`src/rtl/exec_unit_pkg.sv`:
```
// Shared types for the multi-cycle execution unit: opcode and FSM state
// encodings plus the shift-amount width helper.
package exec_unit_pkg;

    typedef enum logic [3:0] {
        OP_BYPASS = 4'd0,
        OP_ADD    = 4'd1,
        OP_SUB    = 4'd2,
        OP_LOADI  = 4'd3,
        OP_LOADM  = 4'd4,
        OP_AND    = 4'd5,
        OP_OR     = 4'd6,
        OP_XOR    = 4'd7,
        OP_SHL    = 4'd8,
        OP_SHR    = 4'd9,
        OP_MUL    = 4'd10
    } op_e;

    typedef enum logic [1:0] {
        ST_IDLE = 2'd0,
        ST_EXEC = 2'd1,
        ST_MUL  = 2'd2,
        ST_WB   = 2'd3
    } state_e;

    function automatic int shamt_bits(input int width);
        return $clog2(width);
    endfunction

endpackage

```
`src/rtl/exec_unit_seq_mul.sv`:
```
// Iterative shift-add multiplier: consumes one bit of b per cycle for WIDTH
// cycles and returns the low WIDTH bits of a*b alongside a one-cycle done.
module seq_multiplier
    import exec_unit_pkg::*;
#(
    parameter int WIDTH = 16
) (
    input  logic             clk,
    input  logic             rst_n,
    input  logic             start_i,
    input  logic [WIDTH-1:0] a_i,
    input  logic [WIDTH-1:0] b_i,
    output logic             busy_o,
    output logic             done_o,
    output logic [WIDTH-1:0] product_o
);

    localparam int CW = shamt_bits(WIDTH) + 1;

    logic [WIDTH-1:0] a_q;
    logic [WIDTH-1:0] b_q;
    logic [WIDTH-1:0] acc_q;
    logic [WIDTH-1:0] acc_d;
    logic [CW-1:0]    cnt_q;
    logic             busy_q;

    assign acc_d = acc_q + (b_q[0] ? a_q : '0);

    always_ff @(posedge clk or negedge rst_n) begin
        if (!rst_n) begin
            a_q    <= '0;
            b_q    <= '0;
            acc_q  <= '0;
            cnt_q  <= '0;
            busy_q <= 1'b0;
        end else if (start_i) begin
            a_q    <= a_i;
            b_q    <= b_i;
            acc_q  <= '0;
            cnt_q  <= CW'(WIDTH);
            busy_q <= 1'b1;
        end else if (busy_q) begin
            acc_q <= acc_d;
            a_q   <= a_q << 1;
            b_q   <= b_q >> 1;
            cnt_q <= cnt_q - CW'(1);
            if (cnt_q == CW'(1)) begin
                busy_q <= 1'b0;
            end
        end
    end

    // The final partial product is forwarded combinationally so the caller
    // can latch it on the same edge that ends the last iteration.
    assign busy_o    = busy_q;
    assign done_o    = busy_q && (cnt_q == CW'(1));
    assign product_o = acc_d;

endmodule

```
`src/rtl/exec_unit_seq.sv`:
```
// Multi-cycle execution unit: register file, ALU and FSM behind a valid/ready
// op port. Optional iterative MUL is enabled by defining EXEC_UNIT_MUL_EN.
module exec_unit_seq
    import exec_unit_pkg::*;
#(
    parameter int WIDTH   = 16,
    parameter int REGBITS = 4,
    parameter int IMMW    = 8
) (
    input  logic               clk,
    input  logic               rst_n,
    input  logic               req_valid,
    output logic               req_ready,
    input  logic [3:0]         req_op,
    input  logic [REGBITS-1:0] req_dst,
    input  logic [REGBITS-1:0] req_p,
    input  logic [REGBITS-1:0] req_q,
    input  logic [IMMW-1:0]    req_imm,
    input  logic [WIDTH-1:0]   mem_rdata,
    output logic               rsp_valid,
    output logic [WIDTH-1:0]   rsp_result,
    output logic [WIDTH-1:0]   w_data,
    output logic               rp_zero,
    output logic               flag_z,
    output logic               flag_n,
    output logic               flag_c,
    output logic               err
);

    localparam int NREG = 2 ** REGBITS;
    localparam int SHW  = shamt_bits(WIDTH);

    state_e             state_q;
    logic [3:0]         op_q;
    logic [REGBITS-1:0] dst_q;
    logic [IMMW-1:0]    imm_q;
    logic [WIDTH-1:0]   p_q;
    logic [WIDTH-1:0]   q_q;
    logic [WIDTH-1:0]   result_q;
    logic [WIDTH-1:0]   w_data_q;
    logic               rp_zero_q;
    logic               rsp_valid_q;
    logic               legal_q;
    logic               c_upd_q;
    logic               c_val_q;
    logic               flag_z_q;
    logic               flag_n_q;
    logic               flag_c_q;
    logic               err_q;
    logic [WIDTH-1:0]   rf_q [NREG];

    logic [WIDTH-1:0]   rd_p;
    logic [WIDTH-1:0]   rd_q;
    logic               accept;
    logic               is_mul;
    logic               rf_we;

    assign req_ready = rst_n && (state_q == ST_IDLE);
    assign accept    = req_valid && req_ready;
    assign rd_p      = rf_q[req_p];
    assign rd_q      = rf_q[req_q];
    assign rf_we     = (state_q == ST_WB) && legal_q;

`ifdef EXEC_UNIT_MUL_EN
    logic             mul_busy;
    logic             mul_done;
    logic [WIDTH-1:0] mul_product;

    assign is_mul = (req_op == OP_MUL);

    seq_multiplier #(
        .WIDTH(WIDTH)
    ) u_mul (
        .clk      (clk),
        .rst_n    (rst_n),
        .start_i  (accept && is_mul),
        .a_i      (rd_p),
        .b_i      (rd_q),
        .busy_o   (mul_busy),
        .done_o   (mul_done),
        .product_o(mul_product)
    );
`else
    assign is_mul = 1'b0;
`endif

    logic [SHW-1:0]   shamt;
    logic [WIDTH:0]   wide;
    logic [WIDTH-1:0] alu_res;
    logic             alu_legal;
    logic             alu_cupd;
    logic             alu_c;

    assign shamt = q_q[SHW-1:0];

    always_comb begin
        wide      = '0;
        alu_res   = '0;
        alu_legal = 1'b1;
        alu_cupd  = 1'b0;
        alu_c     = 1'b0;
        case (op_q)
            OP_BYPASS: alu_res = p_q;
            OP_ADD: begin
                wide     = {1'b0, p_q} + {1'b0, q_q};
                alu_res  = wide[WIDTH-1:0];
                alu_c    = wide[WIDTH];
                alu_cupd = 1'b1;
            end
            OP_SUB: begin
                wide     = {1'b0, p_q} + {1'b0, ~q_q} + (WIDTH+1)'(1);
                alu_res  = wide[WIDTH-1:0];
                alu_c    = wide[WIDTH];
                alu_cupd = 1'b1;
            end
            OP_LOADI:  alu_res = WIDTH'($signed(imm_q));
            OP_LOADM:  alu_res = mem_rdata;
            OP_AND:    alu_res = p_q & q_q;
            OP_OR:     alu_res = p_q | q_q;
            OP_XOR:    alu_res = p_q ^ q_q;
            OP_SHL: begin
                // The extra top bit catches the last bit shifted out; zero for shamt 0.
                wide     = {1'b0, p_q} << shamt;
                alu_res  = wide[WIDTH-1:0];
                alu_c    = wide[WIDTH];
                alu_cupd = 1'b1;
            end
            OP_SHR:    alu_res = p_q >> shamt;
            default:   alu_legal = 1'b0;
        endcase
    end

    always_ff @(posedge clk or negedge rst_n) begin
        if (!rst_n) begin
            for (int i = 0; i < NREG; i++) begin
                rf_q[i] <= '0;
            end
        end else if (rf_we) begin
            rf_q[dst_q] <= result_q;
        end
    end

    always_ff @(posedge clk or negedge rst_n) begin
        if (!rst_n) begin
            state_q     <= ST_IDLE;
            op_q        <= '0;
            dst_q       <= '0;
            imm_q       <= '0;
            p_q         <= '0;
            q_q         <= '0;
            result_q    <= '0;
            w_data_q    <= '0;
            rp_zero_q   <= 1'b1;
            rsp_valid_q <= 1'b0;
            legal_q     <= 1'b0;
            c_upd_q     <= 1'b0;
            c_val_q     <= 1'b0;
            flag_z_q    <= 1'b0;
            flag_n_q    <= 1'b0;
            flag_c_q    <= 1'b0;
            err_q       <= 1'b0;
        end else begin
            rsp_valid_q <= 1'b0;
            case (state_q)
                ST_IDLE: begin
                    if (accept) begin
                        op_q      <= req_op;
                        dst_q     <= req_dst;
                        imm_q     <= req_imm;
                        p_q       <= rd_p;
                        q_q       <= rd_q;
                        w_data_q  <= rd_p;
                        rp_zero_q <= (rd_p == '0);
                        state_q   <= is_mul ? ST_MUL : ST_EXEC;
                    end
                end
                ST_EXEC: begin
                    result_q    <= alu_res;
                    legal_q     <= alu_legal;
                    c_upd_q     <= alu_cupd;
                    c_val_q     <= alu_c;
                    rsp_valid_q <= 1'b1;
                    state_q     <= ST_WB;
                end
`ifdef EXEC_UNIT_MUL_EN
                ST_MUL: begin
                    if (mul_done) begin
                        result_q    <= mul_product;
                        legal_q     <= 1'b1;
                        c_upd_q     <= 1'b0;
                        rsp_valid_q <= 1'b1;
                        state_q     <= ST_WB;
                    end else if (!mul_busy) begin
                        state_q <= ST_IDLE;
                    end
                end
`endif
                ST_WB: begin
                    if (legal_q) begin
                        flag_z_q <= (result_q == '0);
                        flag_n_q <= result_q[WIDTH-1];
                        if (c_upd_q) begin
                            flag_c_q <= c_val_q;
                        end
                    end else begin
                        err_q <= 1'b1;
                    end
                    state_q <= ST_IDLE;
                end
                default: state_q <= ST_IDLE;
            endcase
        end
    end

    assign rsp_valid  = rsp_valid_q;
    assign rsp_result = result_q;
    assign w_data     = w_data_q;
    assign rp_zero    = rp_zero_q;
    assign flag_z     = flag_z_q;
    assign flag_n     = flag_n_q;
    assign flag_c     = flag_c_q;
    assign err        = err_q;

endmodule

```
`config.mk`:
```
export PLATFORM = ihp-sg13g2
export DESIGN_NAME = exec_unit_seq
export DESIGN_NICKNAME = d
export VERILOG_FILES = /design/src/rtl/exec_unit_pkg.sv /design/src/rtl/exec_unit_seq_mul.sv /design/src/rtl/exec_unit_seq.sv
export SDC_FILE = /design/constraint.sdc
export NUM_CORES = 1
export LEC_CHECK = 0
export ABC_AREA = 0
export CAP_MARGIN = 20
export CORE_UTILIZATION = 60
export CTS_CLUSTER_DIAMETER = 150
export CTS_CLUSTER_SIZE = 6
export DETAILED_ROUTE_END_ITERATION = 10
export DONT_BUFFER_PORTS = 1
export GPL_ROUTABILITY_DRIVEN = 1
export MAX_ROUTING_LAYER = Metal4
export PLACE_DENSITY = 0.85
export SYNTH_ARGS = -nofsm -noshare
export SYNTH_HDL_FRONTEND = slang
export SYNTH_SLANG_ARGS = --single-unit
```
`constraint.sdc`:
```
create_clock -name clk -period 1.9 [get_ports clk]
set_input_delay 0 -clock clk [delete_from_list [all_inputs] [get_ports clk]]
set_output_delay 0 -clock clk [all_outputs]
set_load 0.05 [all_outputs]
```
; ---- Word level (Yosys, flattened, before mapping)
; Cells that the tools add are included.
[totals]
ff_bits = 331
out_inout_bits = 39
input_bits = 43
[classes]
add_sub_neg = 3
shift = 2
n_mux = 16
order_cmp = 4
n_eq_ne = 12
n_reduce_logical = 14
bitwise = 8
[ops]
columns = operator, count
row1 = bitwise mux 256 bit, 1
row2 = one-hot mux 16 bit (10 select lines), 1
row3 = binary-select mux 16 bit (select 4 bit), 2
row4 = two-way mux 16 bit, 5
row5 = demux 16 bit (select 4 bit), 1
row6 = adder 16 x 16 -> 17 bit, 2
row7 = zero test 16 bit, 2
row8 = "adder 17 x 1 -> 17 bit, second input constant", 1
row9 = left shift 16 x 4 -> 17 bit, 1
row10 = bitwise AND 16 bit, 1
row11 = "equality test 4 x 3 -> 1 bit, second input constant", 4
row12 = NOT 16 bit, 1
row13 = OR 16 bit, 1
row14 = >> shifter 16 x 4 -> 16 bit, 1
row15 = XOR 16 bit, 1
row16 = "greater-or-equal comparator 5 bit, second input constant", 3
row17 = NOT 4 -> 5 bit, 3
row18 = OR reduction 10 bit, 1
row19 = "equality test 4 x 2 -> 1 bit, second input constant", 2
row20 = "equality test 4 bit, second input constant", 2
row21 = AND reduction 2 bit, 3
row22 = "< comparator 5 x 1 -> 1 bit, second input constant", 1
row23 = "equality test 4 x 1 -> 1 bit, second input constant", 1
row24 = logical AND 1 bit, 4
row25 = other kinds (12), 14

; ---- Depth between registers and ports, before layout
; Gate-level depths: netlist (run 1).
[logic_depth]
word_depth = 6
depth_mapped = 14
ltp_nobuf = 11

; ---- Least setup slack after synthesis (run 1)
; OpenSTA, ideal clock, no wires.
[synth_timing]
kind = register to register
startpoint = register, netlist name w_data[0]
endpoint = register result_q[15] (netlist: rsp_result[15])
arrival_ps = 1807
setup_time_ps = 123
slack_ps = -31
period_less_slack_ps = 1931
path_stages_with_launch = 14
path_cell_list = dfrbpq_1 > buf_16 > a21o_1 > a221oi_1 > nor2_2 > a221oi_1 > or2_1 > a22oi_1 > buf_4 > a221oi_1 > nor4_1 > nor3_2 > xnor2_1 > o21ai_1
[synth_lines]
columns = element, line
row1 = "end signal, assigned", exec_unit_seq.sv:178  ; result_q <= alu_res;
row2 = "end, declared", exec_unit_seq.sv:39  ; logic [WIDTH-1:0] result_q;

==> results of run 1 <==
[cells in the final DEF, fill, tap and decap left out, types with 16 or more instances in the layout]
cell	count
dfrbpq_1	321
mux2_1	273
buf_1	226
mux4_1	165
o21ai_1	154
nand2_1	135
nor2_1	96
buf_16	56
a21oi_1	54
inv_1	49
a22oi_1	41
dlygate4sd3_1	39
a221oi_1	36
buf_2	35
nor2b_1	34
nand2b_1	25
a21o_1	24
nand3_1	22
nor3_1	21
xnor2_1	19
and2_1	16
nor4_1	16
buf_8	16
[worst max-delay path by stage]
stage	cells past startpoint	end	slack, ns	startpoint
after floorplan	14	c_val_q$_DFFE_PN0P_	0.002	w_data[6]$_DFFE_PN0P_
after global placement	13	rsp_result[14]$_DFFE_PN0P_	0.06	q_q[0]$_DFFE_PN0P_
after detailed placement	13	rsp_result[14]$_DFFE_PN0P_	-0.09	q_q[0]$_DFFE_PN0P_
after CTS	13	rsp_result[6]$_DFFE_PN0P_	0.005	q_q[0]$_DFFE_PN0P_
after global routing	14	rsp_result[15]$_DFFE_PN0P_	-0.14	w_data[2]$_DFFE_PN0P_
final	15	rsp_result[13]$_DFFE_PN0P_	-0.08	w_data[2]$_DFFE_PN0P_
[repair_timing]
item                                   CTS  global route
endpoints found under the hold margin   48             2
setup endpoints to repair                8            15
setup buffers                            0            18
gates resized for setup                  5            42
hold buffers                            36             3
pin swaps                                0            23
[worst register-to-register path, delay by kind of cell, from the launching register on]
family	cells	stage delay (ns)
simple gates	3	0.23
buf+inv	4	0.47
xor+xnor	1	0.11
flops	1	0.23
compound gates	7	0.83
[stage by stage]
| stage | power [mW] | hold WS (ns) | utilization (%) |
|---|---|---|---|
| global route | 34.0 | 0.0159 | 67.0 |
| finish | 33.0 | -0.170 | 67.0 |
| global placement | 24.2 | 0.105 | 60.8 |
| CTS | 31.9 | 0.00833 | 66.4 |
| detailed placement | 24.6 | 0.117 | 60.8 |
| floorplan | 21.8 | 0.0956 | - |
[layout make-up]
class                      count  area [sq um]  share of cell area, %
clock buffer                  70          2790                   6.85
antenna                        2          10.9                 0.0267
clock inverter                 2          16.3                 0.0401
multi-input combinational   1200         18500                   45.6
timing repair buffer         308          2810                   6.90
sequential                   331         16200                   39.9
inverter                      53           301                  0.740
[routing by layer]
| metal | GRT usage [%] | vias to the layer above | share of wire, % |
|---|---|---|---|
| Metal4 | 3.53 | 0 | 13 |
| Metal1 | - | 7354 | - |
| Metal5 | - | - | 0 |
| Metal3 | 20.6 | 1521 | 40 |
| Metal2 | 38.7 | 8826 | 47 |
[registers in the layout, indices dropped and copies added (netlist names)]
signal and count:
flag_n 1, op_q 4, imm_q 8, c_val_q 1, c_upd_q 1, rsp_valid 1
rsp_result 16, rp_zero 1, w_data 16, flag_z 1, dst_q 4, flag_c 1
q_q 16, state_q 2, rf_q 256, err 1, legal_q 1
[power groups by stage]
| stage | Sequential, mW | Clock (mW) | Combinational, mW |
|---|---|---|---|
| floorplan | 14.0 | 0 | 7.80 |
| global placement | 14.1 | 0 | 10.1 |
| detailed placement | 14.3 | 0 | 10.3 |
| CTS | 14.3 | 6.88 | 10.7 |
| global route | 14.7 | 7.21 | 12.1 |
| finish | 14.5 | 7.02 | 11.5 |
[kinds of logic after synthesis]
family | Yosys count
mux | 438
buf+inv | 284
compound gates | 313
simple gates | 419
flops | 331
xor+xnor | 30
==> summary.txt, run 1 <==
STA
  – Max-fanout violation count: 0
  – Max Fclk: 504 MHz
  – Final Hold Vio Count: 132
  – Fin crit share: 104%
  – Final TNS setup: -0.293 ns
  – Worst hold slack: -0.170 ns
  – Post-route setup slack: -0.0833 ns
  – Min Tclk post-route: 1.98 ns
  – RSZ-0062 raised after global routing: yes
  – Skew final: 0.0183 ns
  – Final setup vio count: 8
  – Slew Viols, Final: 0
  – Worst Tran Pin Value: 0.570 ns
  – Slew margin rel.: 77.3%

Logic synthesis
  – Sequential area share after synthesis: 44.1%
  – Post-Syn Instances: 1815
  – XOR/XNOR share of the synthesized area: 1.18%
  – Ys Warns: 1
  – #FFs+latches synth: 331
  – Ranking of synthesized cells by area: dfrbpq_1, mux4_1, mux2_1
  – Mapped Nets: 1858
  – Mapped Area: 36800 sq um
  – Post-synthesis mux area share: 30.6%
  – Yosys top cell by area: dfrbpq_1
  – Post-synth top flop: dfrbpq_1
  – Most common cell in the synthesized netlist: dfrbpq_1
  – Synth Area per Inst: 20.3 sq um
  – Share of the synthesized area in the top cell type: 44.1%
  – List of most frequent post-synthesis cells: dfrbpq_1, mux2_1, buf_1
  – Count of cell types in the netlist: 38
  – Largest family of logic cells by synthesized area: multiplexers
  – Compound-gate portion of the synthesized area: 8.70%
  – Simple-Gate Fraction of Synth Area: 9.63%

Placement
  – GPL Wtd Cong: 0.785
  – Post-DP HPWL: 58700 um
  – Buffers on Ports: 0
  – Pre-CTS WS: -0.0885 ns
  – Inst Count DP: 1833
  – Area after DPL: 36900 sq um

CTS
  – Clk root buf: buf_8
  – Clk slew on worst S/H paths: 0.03 ns
  – Clock latency on the worst-skew pair: 0.34 ns
  – TritonCTS Buffers: 65
  – Clock sinks: 331
  – Max H-tree Level: 3
  – Largest buffer count on any clock path: 3
  – CTS tree: built

Worst setup path
  – Critical path endpoint category: flop
  – Crit path cell chain: buf_1, a21o_1, a221oi_1, buf_2, nor2_2, a221oi_1, or2_1, a22oi_1, a221oi_1, buf_2, buf_1, nor2_2, xnor2_1, a22oi_1, a22oi_1
  – R2R Setup Slk: -0.08 ns
  – Highest-delay cell along the critical path: dfrbpq_2
  – Critical Path Source Type: flop
  – CP arrival: 2.20 ns
  – Worst Path Required: 2.11 ns
  – CP delay by family, top: compound AO/OA/AOI/OAI gates
  – Max incr delay on CP: 0.23 ns
  – Setup Crit Path Kind: flop to flop
  – Reg2reg end: rsp_result[13]$_DFFE_PN0P_
  – Critical Path Fanout Max: 7
  – R2r worst-path depth: 15
  – CP bufs+invs: 4
  – Reg2reg start: w_data[2]$_DFFE_PN0P_

Die
  – I/O pins: 82
  – Die Width: 283 um
  – Die height: 283 um
  – Rows: 65
  – Die area: 79900 sq um
  – Effective utilization at floorplan: 60.6%
  – Core ar.: 60700 sq um
  – # Taps: 0

Final layout
  – Fillers: 2406
  – Area grow syn2layout: 10.7%
  – Design Area, Final: 40700 sq um
  – Share of layout cells above drive strength 1: 7.89%
  – Non-filler cells, final: 1966
  – Nets: 2002

Power
  – P per Cell Area: 812 nW/um^2
  – Sequential share of power: 44.0%
  – Sw frac: 32.5%
  – Logic pwr share: 34.8%
  – Switching power of the nets: 10.7 mW
  – Pleak: 1600 nW
  – Internal Pwr Total: 22.3 mW
  – Clk pwr share: 21.2%
  – Peak supply drop: 0.0119 V

Global routing
  – First-pass GRT wire length: 139000 um
  – Largest net degree at the start of global routing: 333
  – Vias in the first global route: 16600
  – Overflow after GRT: 0
  – Antenna violations before repair: 1
  – GRT Util Overall: 20.9%

Routing
  – Routed Metal2 length: 45800 um
  – 1st-iter DRT viols: 2129
  – Post-route ant nets: 0
  – Vias per inst: 9.00
  – Total wire length: 96800 um
  – TritonRoute pass-1 iters: 5
  – Via count: 17700
  – Metal3 WL post-DR: 38600 um
  – Post-route DRC violation count: 0
  – Metal4 WL post-DR: 12300 um
  – DR WL/cell: 49.2 um

Status
  – Status: complete, but fails checks
  – Violated checks: hold timing, setup timing

Run
  – Number of max-cap violations: 0

Worst hold path
  – Hold WC Path Type: primary input to async pin
(Power assumes the default switching activity.)
==> run 2: changes to the inputs <==
==> constraint.sdc (replaced) <==
create_clock -name clk -period 1.9 [get_ports clk]
set_input_delay 0.19 -clock clk [delete_from_list [all_inputs] [get_ports clk]]
set_output_delay 0.19 -clock clk [all_outputs]
set_load 0.05 [all_outputs]
==> summary.txt, run 2 (same netlist as run 1, synthesis figures left out) <==
STA
  – Max Fclk: 516 MHz
  – Final setup vio count: 4
  – Fin crit share: 102%
  – Slew Viols, Final: 0
  – Slew margin rel.: 67.4%
  – Worst hold slack: 0.0177 ns
  – RSZ-0062 raised after global routing: yes
  – Skew final: 0.0154 ns
  – Post-route setup slack: -0.0362 ns
  – Min Tclk post-route: 1.94 ns
  – Worst Tran Pin Value: 0.817 ns
  – Max-fanout violation count: 0
  – Final Hold Vio Count: 0

Routing
  – Total wire length: 89100 um
  – Post-route DRC violation count: 0
  – DR WL/cell: 45.8 um
  – 1st-iter DRT viols: 2122
  – Via count: 16900
  – Vias per inst: 8.68
  – TritonRoute pass-1 iters: 5
  – Post-route ant nets: 0

Run
  – Number of max-cap violations: 0

Worst setup path
  – Critical Path Source Type: flop
  – R2r worst-path depth: 14
  – Reg2reg start: w_data[0]$_DFFE_PN0P_
  – CP arrival: 2.14 ns
  – Crit path cell chain: buf_2, buf_1, nor2b_2, a221oi_1, buf_2, nor4_2, nor4_2, buf_4, a21o_1, nand3_1, nand2b_2, xnor2_1, o21ai_1, nor2b_1
  – Critical path endpoint category: flop
  – Max incr delay on CP: 0.19 ns
  – Highest-delay cell along the critical path: dfrbpq_2
  – Reg2reg end: rsp_result[10]$_DFFE_PN0P_
  – R2R Setup Slk: -0.04 ns
  – Crit path launch: w_data[0]$_DFFE_PN0P_
  – Worst Path Required: 2.11 ns
  – Critical Path Fanout Max: 5
  – Setup Crit Path Kind: flop to flop

Placement
  – Pre-CTS WS: -0.0863 ns
  – Buffers on Ports: 0
  – Inst Count DP: 1835
  – Post-DP HPWL: 58400 um
  – GPL Wtd Cong: 0.720

Die
  – # Taps: 0
  – Die height: 283 um
  – I/O pins: 82
  – Die area: 79900 sq um
  – Core ar.: 60700 sq um
  – Rows: 65
  – Die Width: 283 um
  – Effective utilization at floorplan: 60.6%

Final layout
  – Share of layout cells above drive strength 1: 7.76%
  – Most frequent cells in the layout: dfrbpq_1, mux2_1, buf_1
  – Most common cell after layout, fill and taps aside: dfrbpq_1
  – Non-filler cells, final: 1946
  – Area grow syn2layout: 9.76%
  – Top reg by flops: rf_q
  – Largest register FFs: 256
  – Nets: 1984
  – Ant. Diodes: 0
  – Final core utilization: 66.5%

CTS
  – TritonCTS Buffers: 65
  – CTS tree: built
  – Clk slew on worst S/H paths: 0.03 ns
  – Largest buffer count on any clock path: 3
  – Clk root buf: buf_8
  – Max H-tree Level: 3
  – Clock sinks: 331
  – Clock latency on the worst-skew pair: 0.34 ns

Status
  – Status: complete, but fails checks
  – Violated checks: setup timing

Power
  – Peak supply drop: 0.0263 V
  – P per Cell Area: 807 nW/um^2
  – Pleak: 1610 nW

Global routing
  – Antenna violations before repair: 0
  – First-pass GRT wire length: 131000 um
  – Vias in the first global route: 16000
  – Largest net degree at the start of global routing: 333
  – GRT Util Overall: 19.5%
  – Overflow after GRT: 0

Worst hold path
  – Hold WC Path Type: primary input to async pin
run 2: area by class of cell:
cell class / count / area [sq um]
clock buffers: 70 / 2790
multi-input cells: 1200 / 18500
repair buffers: 290 / 2510
clock inverters: 2 / 16.3
fillers: 2436 / 20400
flip-flops and latches: 331 / 16200
inverters: 53 / 298
run 2: stage by stage:
step | cell area (sq um) | power (mW) | TNS (ns)
5_1_grt | 40400 | 33.6 | -0.942
6_report | 40400 | 32.6 | -0.117
3_3_place_gp | 37000 | 24.2 | 0
3_5_place_dp | 37000 | 24.6 | -0.402
4_1_cts | 40100 | 31.8 | -0.00821
2_1_floorplan | 36800 | 21.8 | 0
run 2: report_power, final:
part	internal, mW	switching [mW]	total, mW
registers	12.8	1.74	14.5
clock network	4.63	2.31	6.94
logic	4.91	6.22	11.1
run 2: worst max-delay path by stage:
stage | endpoint | slack, ns | cells past startpoint
5_1_grt | rsp_result[12]$_DFFE_PN0P_ | -0.14 | 15
3_3_place_gp | rsp_result[9]$_DFFE_PN0P_ | 0.003 | 14
3_5_place_dp | c_val_q$_DFFE_PN0P_ | -0.09 | 12
6_report | rsp_result[10]$_DFFE_PN0P_ | -0.04 | 14
4_1_cts | rsp_result[13]$_DFFE_PN0P_ | -0.008 | 14
2_1_floorplan | c_val_q$_DFFE_PN0P_ | 0.002 | 14
run 2: worst max-delay path: cells and delay by family, from the launching register on:
| kind | cells | cell delay [ns] |
|---|---|---|
| and+or+nand+nor | 6 | 0.66 |
| buffers and inverters | 4 | 0.45 |
| AOI/OAI and AO/OA | 3 | 0.39 |
| DFF | 1 | 0.19 |
| xor gates and xnor gates | 1 | 0.13 |
run 2: layer usage:
metal	track usage (%)	share of wire [%]	wire length, um	vias up
Metal5	-	0	0	-
Metal4	2.48	11	10200	0
Metal3	20.5	42	37200	1305
Metal2	35.4	47	41700	8264
Metal1	-	-	-	7326
run 2: timing repair:
action,4_1_cts,5_1_grt
endpoints found under the setup margin,8,16
hold buffers,16,0
resized for setup,8,28
pin swaps,2,21
hold endpoints to repair,16,0
setup buffers,3,20
==> run 3: changes to the inputs <==
--- a/config.mk
+++ b/config.mk
@@ -5,7 +5,7 @@
 export SDC_FILE = /design/constraint.sdc
 export NUM_CORES = 1
 export LEC_CHECK = 0
-export ABC_AREA = 0
+export ABC_AREA = 1
 export CAP_MARGIN = 20
 export CORE_UTILIZATION = 60
 export CTS_CLUSTER_DIAMETER = 150
@@ -13,6 +13,7 @@
 export DETAILED_ROUTE_END_ITERATION = 10
 export DONT_BUFFER_PORTS = 1
 export GPL_ROUTABILITY_DRIVEN = 1
+export GPL_TIMING_DRIVEN = 1
 export MAX_ROUTING_LAYER = Metal4
 export PLACE_DENSITY = 0.85
 export SYNTH_ARGS = -nofsm -noshare
==> summary.txt, run 3 <==
CTS
  – Clock latency on the worst-skew pair: 0.34 ns
  – Largest buffer count on any clock path: 3
  – Clk slew on worst S/H paths: 0.03 ns
  – Max H-tree Level: 3
  – Clock sinks: 331
  – TritonCTS Buffers: 65
  – Clk root buf: buf_8
  – CTS tree: built

Power
  – Clk pwr share: 22.5%
  – Sw frac: 32.8%
  – Peak supply drop: 0.0147 V
  – P per Cell Area: 745 nW/um^2
  – Pleak: 1520 nW
  – Sequential share of power: 47.1%
  – Switching power of the nets: 10.2 mW
  – Total power: 31.0 mW
  – Internal Pwr Total: 20.8 mW
  – Logic pwr share: 30.4%

Final layout
  – Top reg by flops: rf_q
  – Area grow syn2layout: 10.2%
  – Nets: 3106
  – Most frequent cells in the layout: o21ai_1, nand2_1, buf_1
  – Ant. Diodes: 0
  – Largest register FFs: 256
  – Share of layout cells above drive strength 1: 7.28%
  – Design Area, Final: 41600 sq um
  – Most common cell after layout, fill and taps aside: o21ai_1

STA
  – Skew final: 0.0135 ns
  – Min Tclk post-route: 2.15 ns
  – Post-route setup slack: -0.252 ns
  – Slew Viols, Final: 0
  – Final setup vio count: 11
  – Final Hold Vio Count: 0
  – RSZ-0062 raised after global routing: yes
  – Max-fanout violation count: 0
  – Max Fclk: 465 MHz
  – Slew margin rel.: 77.1%
  – Fin crit share: 113%
  – Worst Tran Pin Value: 0.573 ns

Worst setup path
  – Critical Path Fanout Max: 3
  – Worst Path Required: 2.12 ns
  – R2R Setup Slk: -0.25 ns
  – Critical path endpoint category: flop
  – Cell mode on critical path: nand2_2
  – Highest-delay cell along the critical path: dfrbpq_1
  – Critical Path Source Type: flop
  – Setup Crit Path Kind: flop to flop
  – CP arrival: 2.37 ns
  – Max incr delay on CP: 0.18 ns
  – R2r worst-path depth: 30

Routing
  – Routed Metal2 length: 43000 um
  – DR WL/cell: 32.2 um
  – Metal3 WL post-DR: 41800 um
  – Post-route DRC violation count: 0
  – Total wire length: 99000 um
  – TritonRoute pass-1 iters: 5
  – Vias per inst: 7.36
  – Metal4 WL post-DR: 14200 um
  – Via count: 22600
  – 1st-iter DRT viols: 2727
  – Post-route ant nets: 0

Logic synthesis
  – Ranking of synthesized cells by area: dfrbpq_1, o21ai_1, nand2_1
  – Post-synthesis mux area share: 0.961%
  – List of most frequent post-synthesis cells: o21ai_1, nand2_1, dfrbpq_1
  – Synth Area per Inst: 13.3 sq um
  – Ys Warns: 1
  – Post-synth top flop: dfrbpq_1
  – Mapped Nets: 2890
  – Sequential area share after synthesis: 42.9%
  – Share of the synthesized area in the top cell type: 42.9%
  – XOR/XNOR share of the synthesized area: 0.192%
  – Count of cell types in the netlist: 35
  – Simple-Gate Fraction of Synth Area: 22.5%
  – Most common cell in the synthesized netlist: o21ai_1
  – #FFs+latches synth: 331
  – Mapped Area: 37800 sq um
  – Compound-gate portion of the synthesized area: 22.6%
  – Yosys top cell by area: dfrbpq_1
  – Largest family of logic cells by synthesized area: compound AO/OA/AOI/OAI gates
  – Post-Syn Instances: 2847

Global routing
  – Largest net degree at the start of global routing: 333
  – Antenna violations before repair: 0
  – GRT Util Overall: 21.4%
  – Vias in the first global route: 20800
  – First-pass GRT wire length: 150000 um
  – Overflow after GRT: 0

Die
  – Core ar.: 61600 sq um
  – Die area: 81700 sq um
  – Die height: 286 um
  – Effective utilization at floorplan: 61.3%
  – I/O pins: 82
  – Die Width: 286 um
  – # Taps: 0
  – Rows: 65

Run
  – Number of max-cap violations: 0

Worst hold path
  – Hold WC Path Type: primary input to async pin

Placement
  – Post-DP HPWL: 70000 um
  – GPL Wtd Cong: 0.771
  – Area after DPL: 37900 sq um
  – Buffers on Ports: 0

Status
  – Violated checks: setup timing
  – Status: complete, but fails checks
-- run 3: changes by cell type in the layout (fill, tap and decap cells not counted), moves of 17 or more --
cell and delta:
nand2_1 +435, o21ai_1 +424, mux2_1 -253, nand3_1 +210, a21oi_1 +209, inv_1 +207
mux4_1 -165, buf_1 +113, nand2_2 +42, a221oi_1 -26, nor2b_1 -26, a21o_1 -17
-- run 3: timing repair --
item | 4_1_cts | 5_1_grt
pin swaps | 14 | 15
resized for setup | 13 | 33
hold buffers | 16 | 0
hold endpoints to repair | 16 | 0
setup endpoints to repair | 7 | 16
setup buffers | 55 | 12
-- run 3: worst paths after layout --
check / start / to
min in group clk: req_q[3] / q_q[12]$_DFFE_PN0P_
worst max register to register: q_q[0]$_DFFE_PN0P_ / rsp_result[15]$_DFFE_PN0P_
worst min-delay path: rst_n / rf_q[253]$_DFFE_PN0P_
worst max-delay path: q_q[0]$_DFFE_PN0P_ / rsp_result[15]$_DFFE_PN0P_
worst min register to register: rf_q[26]$_DFFE_PN0P_ / rf_q[26]$_DFFE_PN0P_
max in group asynchronous: rst_n / q_q[5]$_DFFE_PN0P_
-- run 3: worst max-delay path, delay by kind of cell, from the launching register on --
family,cells,cell delay (ns)
AND/OR/NAND/NOR,26,1.51
AO/OA/AOI/OAI,2,0.24
buffers and inverters,2,0.11
flip-flops,1,0.18
-- run 3: layout make-up --
cell class / count / area (sq um)
Sequential cell: 331 / 16200
Multi-Input combinational cell: 1991 / 17600
Timing Repair Buffer: 404 / 3330
Clock buffer: 77 / 2840
Clock inverter: 2 / 16.3
Fill cell: 2934 / 20000
Inverter: 270 / 1570
-- run 3: power groups by stage --
stage	registers [mW]	logic, mW	clock network, mW
after floorplan	14.3	6.35	0
after global placement	14.5	8.03	0
after detailed placement	14.6	8.37	0
after CTS	14.6	8.82	6.92
after global routing	14.8	10.2	7.19
final	14.6	9.42	6.96
-- run 3: stage by stage --
stage / util [%] / cells / worst slack (ns) / hold WS [ns] / TNS, ns
floorplan: - / 2847 / -0.125 / 0.266 / -0.413
global placement: 61.5 / 2928 / -0.107 / 0.277 / -0.326
detailed placement: 61.5 / 2929 / -0.189 / 0.282 / -0.762
CTS: 67.4 / 3079 / -0.149 / 0.0519 / -0.914
global route: 67.6 / 3075 / -0.393 / 0.0417 / -3.50
finish: 67.6 / 3075 / -0.252 / 0.0235 / -1.88
-- run 3: per-layer routing --
metal	global-route usage, %	up-vias	share of wire, %
Metal1	-	10200	-
Metal2	37.3	10500	43
Metal3	23.0	1918	42
Metal4	3.53	0	14
Metal5	-	-	0
-- run 3: kinds of logic after synthesis --
logic type	after synthesis
multiplexers	20
XOR/XNOR	5
AND/OR/NAND/NOR	1049
buffers and inverters	525
flip-flops	331
AO/OA/AOI/OAI	917
